<file path="src/rtl/instr_fetch_ctrl.sv">
// Fetch sequencer: owns the fetch PC, range/alignment-checks it, buffers words in a small FIFO
// and hands them to decode over valid/ready. Redirects flush the buffer and restart fetch.
//
//   state | meaning
//   RUN   | fetching permitted (subject to fetch_en and FIFO space)
//   HALT  | a fault entry was queued; no fetch until the next redirect
module instr_fetch_ctrl #(
  parameter logic [31:0] INIT_PC    = 32'h0000_3000,
  parameter int          IMEM_WORDS = 1024,
  parameter int          FIFO_DEPTH = 2
) (
  input  logic        clk,
  input  logic        reset_n,
  input  logic        fetch_en,
  input  logic        redirect_valid,
  input  logic [31:0] redirect_pc,
  output logic [31:0] imem_addr,
  input  logic [31:0] imem_instr,
  output logic        if_valid,
  input  logic        if_ready,
  output logic [31:0] if_instr,
  output logic [31:0] if_pc,
  output logic        if_fault,
  output logic [31:0] fetch_cnt
);

  localparam int PW = (FIFO_DEPTH > 1) ? $clog2(FIFO_DEPTH) : 1;
  localparam int CW = $clog2(FIFO_DEPTH + 1);
  localparam logic [32:0] IMEM_END = {1'b0, INIT_PC} + 33'(4 * IMEM_WORDS);

  typedef enum logic {
    RUN  = 1'b0,
    HALT = 1'b1
  } state_t;

  state_t        state_q, state_d;
  logic [31:0]   fpc;
  logic [PW-1:0] rd_ptr, wr_ptr;
  logic [CW-1:0] count;
  logic          not_empty, pop, push, fault;

  logic [31:0]   buf_pc    [FIFO_DEPTH];
  logic [31:0]   buf_instr [FIFO_DEPTH];
  logic          buf_fault [FIFO_DEPTH];

  function automatic logic [PW-1:0] ptr_inc(input logic [PW-1:0] p);
    return (p == PW'(FIFO_DEPTH - 1)) ? '0 : p + PW'(1);
  endfunction

  always_comb begin
    state_d   = state_q;
    not_empty = (count != '0);
    fault     = (fpc < INIT_PC) || ({1'b0, fpc} >= IMEM_END) || (fpc[1:0] != 2'b00);
    pop       = not_empty & if_ready & ~redirect_valid;
    push      = (state_q == RUN) & fetch_en & ~redirect_valid & ((count < CW'(FIFO_DEPTH)) | pop);
    if (redirect_valid) begin
      state_d = RUN;
    end else if (push && fault) begin
      state_d = HALT;
    end
  end

  always_ff @(posedge clk) begin
    if (!reset_n) begin
      state_q   <= RUN;
      fpc       <= INIT_PC;
      rd_ptr    <= '0;
      wr_ptr    <= '0;
      count     <= '0;
      fetch_cnt <= '0;
    end else begin
      state_q <= state_d;
      if (redirect_valid) begin
        fpc    <= redirect_pc;
        rd_ptr <= '0;
        wr_ptr <= '0;
        count  <= '0;
      end else begin
        if (push) begin
          wr_ptr <= ptr_inc(wr_ptr);
          if (!fault) fpc <= fpc + 32'd4;
        end
        if (pop) begin
          rd_ptr    <= ptr_inc(rd_ptr);
          fetch_cnt <= fetch_cnt + 32'd1;
        end
        if (push && !pop) begin
          count <= count + CW'(1);
        end else if (pop && !push) begin
          count <= count - CW'(1);
        end
      end
    end
  end

  // Storage needs no reset: the head is only exposed while count is non-zero.
  always_ff @(posedge clk) begin
    if (push) begin
      buf_pc[wr_ptr]    <= fpc;
      buf_instr[wr_ptr] <= fault ? 32'h0 : imem_instr;
      buf_fault[wr_ptr] <= fault;
    end
  end

  assign imem_addr = fpc;
  assign if_valid  = not_empty & ~redirect_valid;
  assign if_pc     = not_empty ? buf_pc[rd_ptr] : 32'h0;
  assign if_instr  = not_empty ? buf_instr[rd_ptr] : 32'h0;
  assign if_fault  = not_empty & buf_fault[rd_ptr];

endmodule

</file>
<file path="config.mk">
export PLATFORM = asap7
export DESIGN_NAME = instr_fetch_ctrl
export DESIGN_NICKNAME = d
export VERILOG_FILES = /design/src/rtl/instr_fetch_ctrl.sv
export SDC_FILE = /design/constraint.sdc
export NUM_CORES = 1
export LEC_CHECK = 0
export BUFFER_PORTS_ARGS = -buffer_cell BUFx2_ASAP7_75t_R
export CAP_MARGIN = 25
export CORE_ASPECT_RATIO = 0.7
export CORE_MARGIN = 1.2
export CORE_UTILIZATION = 50
export CORNER = TC
export DETAILED_ROUTE_END_ITERATION = 8
export PLACE_DENSITY = 0.84
export SYNTH_ARGS = -nofsm -noshare
export SYNTH_HDL_FRONTEND = slang
export SYNTH_SLANG_ARGS = --single-unit
</file>
<file path="constraint.sdc">
# times in ps, capacitances in fF
create_clock -name clk -period 620 [get_ports clk]
set_input_delay 124 -clock clk [delete_from_list [all_inputs] [get_ports clk]]
set_output_delay 124 -clock clk [all_outputs]
set_load 2 [all_outputs]
</file>
* Word-level counts from Yosys, hierarchy flattened
Memories as Yosys holds them, arrays and structs flattened. A register that Yosys moved wholly into a read port is not among the register bits.
Index checks and enable logic that the tools add are counted.
** Storage, ports and cells
- Output and inout port bits :: 130
- Memory bits (writable) :: 130
- Input bits :: 69
- Register bits :: 69
- Logic and storage cells :: 62
- Memories :: 3
** Cells by class
- Bitwise gates (word level) :: 11
- Mux-type cells :: 18
- Reductions and logical operators :: 14
- Order comparisons :: 3
- Add/sub/neg operators :: 6
- Eq/ne operators :: 1
** Memory list
- buf_instr :: words 2, bits a word 32, read ports 1, clocked after Yosys merged registers in 1, wr ports 1, line 43 : logic [31:0] buf_instr [FIFO_DEPTH];
- buf_pc :: words 2, bits a word 32, read ports 1, clocked after Yosys merged registers in 1, wr ports 1, line 42 : logic [31:0] buf_pc [FIFO_DEPTH];
- buf_fault :: words 2, bits a word 1, read ports 1, clocked after Yosys merged registers in 1, wr ports 1, line 44 : logic buf_fault [FIFO_DEPTH];
** Operators with widths (number)
- 32-bit 2-to-1 mux :: 6
- 32-bit by 1-bit adder with 32-bit output (second input constant) :: 1
- 32-bit by 3-bit adder with 32-bit output (second input constant) :: 1
- 32-bit by 15-bit >= comparator with 1-bit output (second input constant) :: 1
- 32-bit by 14-bit less-than comparator with 1-bit output (second input constant) :: 1
- 1-bit 2-to-1 mux :: 10
- 2-bit nonzero test :: 4
- 1-bit bitwise AND :: 7
- 2-bit 2-to-1 mux :: 2
- 2-bit AND reduction :: 2
- 1-bit logical AND :: 3
- 1-bit NOT :: 3
- 1-bit adder (second input constant) :: 2
- 2-bit by 1-bit adder with 2-bit output (second input constant) :: 1
- 1-bit logical NOT :: 2
- 1-bit logical OR :: 2
- 2-bit less-than comparator (second input constant) :: 1
- 2-bit inequality test (second input constant) :: 1
- 2-bit OR reduction :: 1
- 2-bit by 1-bit subtractor with 2-bit output (second input constant) :: 1
- 1-bit bitwise OR :: 1

* Logic depth before layout (Yosys ltp)
Gate-level depths: netlist of the first run.
- Depth in word-level cells :: 9
- Mapped depth :: 8
- Mapped depth without buffers :: 6

* Least setup slack after synthesis of the first run
No wires, ideal clock.
- Path type :: in2reg
- Start point :: input redirect_valid
- End point :: register fetch_cnt[29]
- Setup slack :: 250.5 ps
- Arrival :: 348.0 ps
- Path buffers :: 1
- Required time :: 598.4 ps
- Library setup time :: 21.6 ps
- Cell stages on the path :: 6
- Cells stage by stage :: AO21x2 -> OR5x1 -> BUFx6f -> OR4x2 -> OR4x1 -> AOI21x1
** On the way
- Longest elaborated chain between the ends :: 3
** Ends and longest elaborated chain
- start, declared :: line 15 : input logic redirect_valid,
- 1-bit NOT (*) :: line 54 : pop = not_empty & if_ready & ~redirect_valid;
- 1-bit bitwise AND :: line 54
- 2-bit AND reduction (no line) (*)
- end signal, assigned :: line 85 : fetch_cnt <= fetch_cnt + 32'd1;
- end, declared :: line 24 : output logic [31:0] fetch_cnt
Mark *: on every way between the ends. The rest lies on a longest branch, timed or not.
A chain may end at the register's enable or synchronous reset.

* Worst setup path in the final report of the first run
- Start point :: register count[0]
- End point :: output if_pc[1]
** On the way
- Longest elaborated chain between the ends :: 2
** Ends and longest elaborated chain
- start, declared :: line 39 : logic [CW-1:0] count;
- start signal, assigned :: line 88 : count <= count + CW'(1);
- start signal, assigned :: line 90 : count <= count - CW'(1);
- 2-bit nonzero test :: line 52 : not_empty = (count != '0);
- 32-bit 2-to-1 mux :: line 107 : assign if_pc = not_empty ? buf_pc[rd_ptr] : 32'h0;
- end, declared :: line 22 : output logic [31:0] if_pc,
Every way passes these cells.

==> key figures, run 1 <==
Status
  • Result of the run: complete, no violations

Floorplanning
  • Die area: 359 sq um
  • I/O pin count: 199
  • Initial core utilization: 51.3%
  • Number of rows in the core area: 50
  • Overall die width: 22.1 microns
  • Core footprint: 265 sq um
  • Floorplan die height: 16.2 microns

Power and ir drop
  • Relative contribution of combinational cells to total power: 14.9%
  • Proportion of power drawn by the clock network: 35.3%
  • Leakage: 0.149 uW
  • Switching portion of total power: 25.0%
  • Sequential share of power: 49.8%
  • Maximum ir drop on the vdd rail: 2.58 mV
  • Pwr Density: 6040 mW/mm^2
  • Internal power component: 703 uW
  • Total power of the final layout: 938 uW
  • Switching Power: 235 uW

Worst setup path
  • Crit Path Category: register to output port
  • Arr. time, crit path: 394 ps
  • Data required, critical path: 496 ps
  • Endpoint class of the critical path: output port
  • Category of the worst setup path launch point: register
  • Crit path max fanout: 35

Clocking
  • Number of buffers inserted by post-CTS setup repair: 0
  • Clock root buffer: BUFx4
  • CTS tree: built
  • Clock Sinks: 200
  • Post-CTS resize count: 0
  • Hold bufs inserted after CTS: 0
  • Clock-pin slew on the worst setup and hold paths: 18 ps
  • Max Buffers Root-to-Sink: 2
  • Clock H-tree levels: 4
  • Source-to-sink clock delay at the later pin of the worst-skew pair: 87 ps
  • Number of CTS-inserted buffers: 17

Cells and area
  • Sequential standard cell area: 58.3 sq um
  • Leading cell type in the layout, fill and taps excluded: BUFx2
  • Ant diodes: 0
  • Count of fill cells added during filler insertion: 1,387
  • Share of post-route cells with drive strength above 1: 36.9%
  • Most used cells in the layout excluding fill and tap cells: 200 x BUFx2, 199 x DFFHQNx1, 168 x INVx1
  • Number of nets in the layout: 1,322
  • Fraction of the core area covered by cells at the end of the flow: 58.5%
  • Synth-to-layout area growth: 14.0%
  • Multi-input gate area in the final layout: 64.4 sq um

Synthesis
  • Area of the mapped netlist: 136 sq um
  • Seq/Total Area, Yosys: 42.8%
  • Synth Net Count: 1,174
  • Ys Warns: 1
  • Flops & latches, synth: 200
  • Most area-consuming cells after synthesis: DFFHQNx1 43%, NAND2x1 7.6%, OA211x2 7.0%, AND3x1 6.0%, INVx1 5.4%
  • Yosys cell types: 31
  • Post-synthesis cell type with the largest combined area: DFFHQNx1
  • Top-area cell type share of the netlist area: 42.8%
  • Avg Synthesized Cell Area: 0.123 sq um
  • Syn Inst Count: 1,105

GRT
  • Total gr overflow: 0
  • Largest net degree at the start of global routing: 68
  • Overall fraction of global-route tracks in use: 9.89%
  • Number of global-route vias before repair: 9,296
  • Global-route wire length before repair: 4.62 mm

Place
  • HPWL after detailed placement: 2.10 mm
  • Number of port buffers: 198
  • Final weighted congestion in routability-driven placement: 0.549

STA
  • Peak clock frequency supported by timing: 1930 MHz
  • Max-Slew Margin vs Limit: 24.1%
  • Fin. Hold Viols: 0
  • Setup repair after global routing missed its margin: no
  • Slew Viols, Final: 0
  • Final Cycle Share: 83.5%
  • Clock Skews: 7.77 ps
  • Slew at the pin with the worst max-slew slack: 243 ps
  • Final Critical Period: 518 ps
  • Setup violations, final: 0
  • Total Negative Setup Slacks: 0 ps

Job
  • Number of max-cap violations: 0

Routing
  • Remaining number of nets flagged by the antenna check after routing: 0
  • DRC violations left: 0
  • Final routed wire length divided by cell count: 2.18 microns
  • Total Routed Length: 2.98 mm
  • Violation count after the first detailed-routing iteration: 352
  • Vias: 10.2k
  • Length of the first detailed-routing pass in iterations: 4
  • Avg Vias per Cell: 7.45

Min path
  • Worst hold path class: register to register
==> worst max-delay path: stages (launching register included) <==
cell      delay [ps]
DFFHQNx1          67
NAND2x1           92
BUFx3             70
OA211x2           41
BUFx2             23
==> metrics by stage <==
step	setup slack [ps]	cell area, sq um	hold WS, ps	instances
finish	102	155	55.1	1365
CTS	102	155	55.1	1365
global placement	153	149	54.7	1334
detailed placement	150	149	55.2	1334
global route	79.7	155	56.0	1365
floorplan	250	136	53.5	1105
==> power by group through the flow <==
stage | Clock [uW] | Sequential, uW | Combinational (uW)
after global routing | 344 | 468 | 147
after floorplan | 0 | 478 | 115
final | 332 | 467 | 140
after detailed placement | 0 | 481 | 139
after global placement | 0 | 481 | 138
after CTS | 334 | 467 | 140
==> synth_stat cells, drive strengths merged <==
library cell / n
AND2: 38
AND3: 95
AND4: 5
AND5: 6
AO21: 81
AO221: 3
AO32: 2
AOI21: 4
AOI211: 2
BUF: 81
DFFHQN: 200
INV: 168
NAND2: 120
NAND3: 2
NOR2: 12
OA21: 71
OA211: 82
OAI21: 13
OR2: 11
OR3: 57
OR4: 24
OR5: 9
XNOR2: 19
==> final timing paths <==
path                                   start              end  slack, ps  depth (start not counted)
worst min register to register  buf_fault[0]     buf_fault[0]         55                          1
worst max-delay path                count[0]         if_pc[1]        102                          4
worst max register to register        wr_ptr  buf_instr[0][2]        268                          3
worst min-delay path            buf_fault[0]     buf_fault[0]         55                          1
==> cells by family (layout without fill, tap and decap cells) <==
kind of cell / after synthesis / after routing / synth area share (%)
AO/OA/AOI/OAI: 258 / 258 / 19.8
XOR/XNOR: 19 / 19 / 2.25
flip-flops: 200 / 200 / 42.8
buffers and inverters: 249 / 409 / 9.88
AND/OR/NAND/NOR: 379 / 379 / 25.3
==> registers in the layout, summed over array words and instances, names as in the netlist, named ones only <==
signal / count
buf_instr: 64
buf_pc: 64
fetch_cnt: 32
imem_addr: 32
buf_fault: 2
count: 2
rd_ptr: 1
state_q: 1
wr_ptr: 1
==> metal layers <==
layer,wire length (microns),vias to the layer above,track usage [%]
M7,0,-,0
M6,0,0,0
M5,122,2,2.85
M4,386,132,4.02
M3,1290,693,17.7
M2,1180,5369,24.1
M1,-,3979,-
==> area by class of cell <==
cell class	count	share of cell area, %
multi-input combinational	656	41.5
sequential	200	37.6
timing repair buffer	210	10.1
inverter	168	4.73
clock buffer	24	3.37
tap	100	1.88
clock inverter	7	0.892
Power figures use the tool's default switching activity.
==> inputs of run 2 (changes only) <==
--- a/config.mk
+++ b/config.mk
@@ -5,6 +5,7 @@
 export SDC_FILE = /design/constraint.sdc
 export NUM_CORES = 1
 export LEC_CHECK = 0
+export ABC_AREA = 1
 export BUFFER_PORTS_ARGS = -buffer_cell BUFx2_ASAP7_75t_R
 export CAP_MARGIN = 25
 export CORE_ASPECT_RATIO = 0.7
@@ -12,7 +13,7 @@
 export CORE_UTILIZATION = 50
 export CORNER = TC
 export DETAILED_ROUTE_END_ITERATION = 8
-export PLACE_DENSITY = 0.84
+export PLACE_DENSITY = 0.83
 export SYNTH_ARGS = -nofsm -noshare
 export SYNTH_HDL_FRONTEND = slang
 export SYNTH_SLANG_ARGS = --single-unit
==> constraint.sdc (replaced) <==
# times in ps, capacitances in fF
create_clock -name clk -period 540 [get_ports clk]
set_input_delay 108 -clock clk [delete_from_list [all_inputs] [get_ports clk]]
set_output_delay 108 -clock clk [all_outputs]
set_load 2 [all_outputs]
==> key figures, run 2 <==
Power and ir drop
  • Maximum ir drop on the vdd rail: 3.08 mV
  • Pwr Density: 6640 mW/mm^2
  • Leakage: 0.152 uW

Synthesis
  • Post-synthesis compound-gate area fraction: 22.6%
  • Flops & latches, synth: 200
  • Share of flip-flops with an asynchronous set or reset: 0%
  • Top-area cell type share of the netlist area: 37.5%
  • Seq/Total Area, Yosys: 37.5%
  • Synth Net Count: 1,342
  • Syn Inst Count: 1,273
  • Area of the mapped netlist: 155 sq um
  • Most area-consuming cells after synthesis: DFFHQNx1 38%, NAND2x1 12%, AOI21x1 8.9%, NOR2x1 8.8%, AND2x2 5.2%
  • Most frequently used flop master after synthesis: DFFHQNx1
  • Post-synthesis xor/xnor area fraction: 0.619%
  • Avg Synthesized Cell Area: 0.122 sq um
  • Post-synthesis adder-cell area fraction: 0%
  • Top cell types by occurrence after synthesis: 206 x NAND2x1, 200 x DFFHQNx1, 157 x INVx1, 157 x NOR2x1, 118 x AOI21x1
  • Ys Warns: 1
  • Yosys cell types: 31
  • Largest family of logic cells by synthesized area: simple AND/OR/NAND/NOR gates
  • Simple logic cell fraction of the synthesized area: 30.3%
  • Post-synthesis cell type with the largest combined area: DFFHQNx1
  • Top-count cell post-synth: NAND2x1

Floorplanning
  • Die area: 403 sq um
  • Initial core utilization: 50.7%
  • Core footprint: 306 sq um
  • I/O pin count: 199
  • Number of rows in the core area: 54
  • Overall die width: 23.5 microns
  • Floorplan die height: 17.2 microns

Cells and area
  • Number of nets in the layout: 1,497
  • Share of post-route cells with drive strength above 1: 32.3%
  • Ant diodes: 0
  • Leading cell type in the layout, fill and taps excluded: NAND2x1
  • Most used cells in the layout excluding fill and tap cells: 206 x NAND2x1, 199 x DFFHQNx1, 199 x BUFx2
  • Count of fill cells added during filler insertion: 1,562
  • Synth-to-layout area growth: 12.4%
  • Largest registers in the final layout: buf_instr (64), buf_pc (64)

Place
  • HPWL after detailed placement: 2.39 mm
  • Number of port buffers: 198
  • Final weighted congestion in routability-driven placement: 0.553
  • Worst slack after detailed placement: 138 ps

Clocking
  • Post-CTS resize count: 0
  • CTS tree: built
  • Number of CTS-inserted buffers: 17
  • Clock-pin slew on the worst setup and hold paths: 21 ps
  • Clock Sinks: 200
  • Hold bufs inserted after CTS: 0
  • Clock H-tree levels: 4
  • Source-to-sink clock delay at the later pin of the worst-skew pair: 88 ps
  • Number of buffers inserted by post-CTS setup repair: 0
  • Max Buffers Root-to-Sink: 2
  • Clock root buffer: BUFx4

STA
  • Setup violations, final: 0
  • Final Cycle Share: 93.4%
  • Slew Viols, Final: 0
  • Clock Skews: 6.96 ps
  • Slew at the pin with the worst max-slew slack: 197 ps
  • Max-Slew Margin vs Limit: 38.3%
  • Post-route worst setup slack: 35.8 ps
  • Final Critical Period: 504 ps
  • Fin. Hold Viols: 0
  • Total Negative Setup Slacks: 0 ps
  • Setup repair after global routing missed its margin: no
  • Peak clock frequency supported by timing: 1980 MHz

Routing
  • Remaining number of nets flagged by the antenna check after routing: 0
  • Violation count after the first detailed-routing iteration: 190
  • Avg Vias per Cell: 6.96
  • Vias: 10.8k
  • Total Routed Length: 3.23 mm
  • DRC violations left: 0
  • Final routed wire length divided by cell count: 2.08 microns
  • Length of the first detailed-routing pass in iterations: 4

GRT
  • Global-route wire length before repair: 5.13 mm
  • Total gr overflow: 0
  • Overall fraction of global-route tracks in use: 9.70%
  • Number of global-route vias before repair: 10.3k
  • Largest net degree at the start of global routing: 89

Worst setup path
  • Data required, critical path: 432 ps
  • Category of the worst setup path launch point: register
  • Crit Path Category: register to output port
  • Endpoint class of the critical path: output port
  • Crit path max fanout: 88
  • Arr. time, crit path: 396 ps

Status
  • Result of the run: complete, no violations

Min path
  • Worst hold path class: input pin to register

Job
  • Number of max-cap violations: 0
run 2: layout make-up:
cell class              count  area, sq um  share of cell area (%)
clock inverters             9         2.06                    1.18
well taps                 108         3.15                    1.80
clock buffers              23         4.75                    2.72
flip-flops and latches    200         58.3                    33.4
multi-input cells         835         83.3                    47.6
inverters                 164         7.36                    4.21
repair buffers            210         15.8                    9.06
run 2: logic make-up after synthesis:
logic type             count (synthesis)
buffers and inverters                238
flip-flops                           200
XOR/XNOR                               6
AO/OA/AOI/OAI                        320
AND/OR/NAND/NOR                      509
run 2: worst max-delay path, cell delays in order (launching register included):
cell and delay [ps]:
DFFHQNx3 104, BUFx10 52, OA211x2 70, BUFx2 24
run 2: path summary, 6_finish.rpt:
| path | startpoint | end | slack, ps | cells past startpoint |
|---|---|---|---|---|
| hold / removal | redirect_pc[19] | imem_addr[19] | 40 | 3 |
| setup / recovery | register | if_pc[24] | 36 | 3 |
| setup reg to reg | imem_addr[21] | buf_instr[1][20] | 196 | 8 |
| hold reg to reg | state_q | state_q | 58 | 1 |
run 2: routing by layer:
metal  track usage, %  routed length (microns)  vias to the layer above
M1                  -                        -                     4334
M2               23.0                     1290                     5733
M3               18.4                     1480                      582
M4               3.26                      335                      139
M5               2.72                      125                        0
M6                  0                        0                        0
M7                  0                        0                        -
run 2: power breakdown:
group,leakage (uW),internal (uW),switching [uW],total (uW)
logic,0.0981,109,107,216
registers,0.0451,536,38.1,574
clock network,0.00846,195,175,370
total,0.152,840,320,1160
run 2: per-stage QoR:
stage / instance area (sq um) / total power (uW) / util, % / hold WS (ps) / std cells
floorplan: 155 / 769 / - / 55.0 / 1273
global placement: 168 / 802 / 54.8 / 56.7 / 1517
detailed placement: 168 / 806 / 54.8 / 58.0 / 1517
CTS: 175 / 1160 / 57.1 / 33.7 / 1549
global route: 175 / 1190 / 57.1 / 35.9 / 1549
finish: 175 / 1160 / 57.1 / 40.2 / 1549
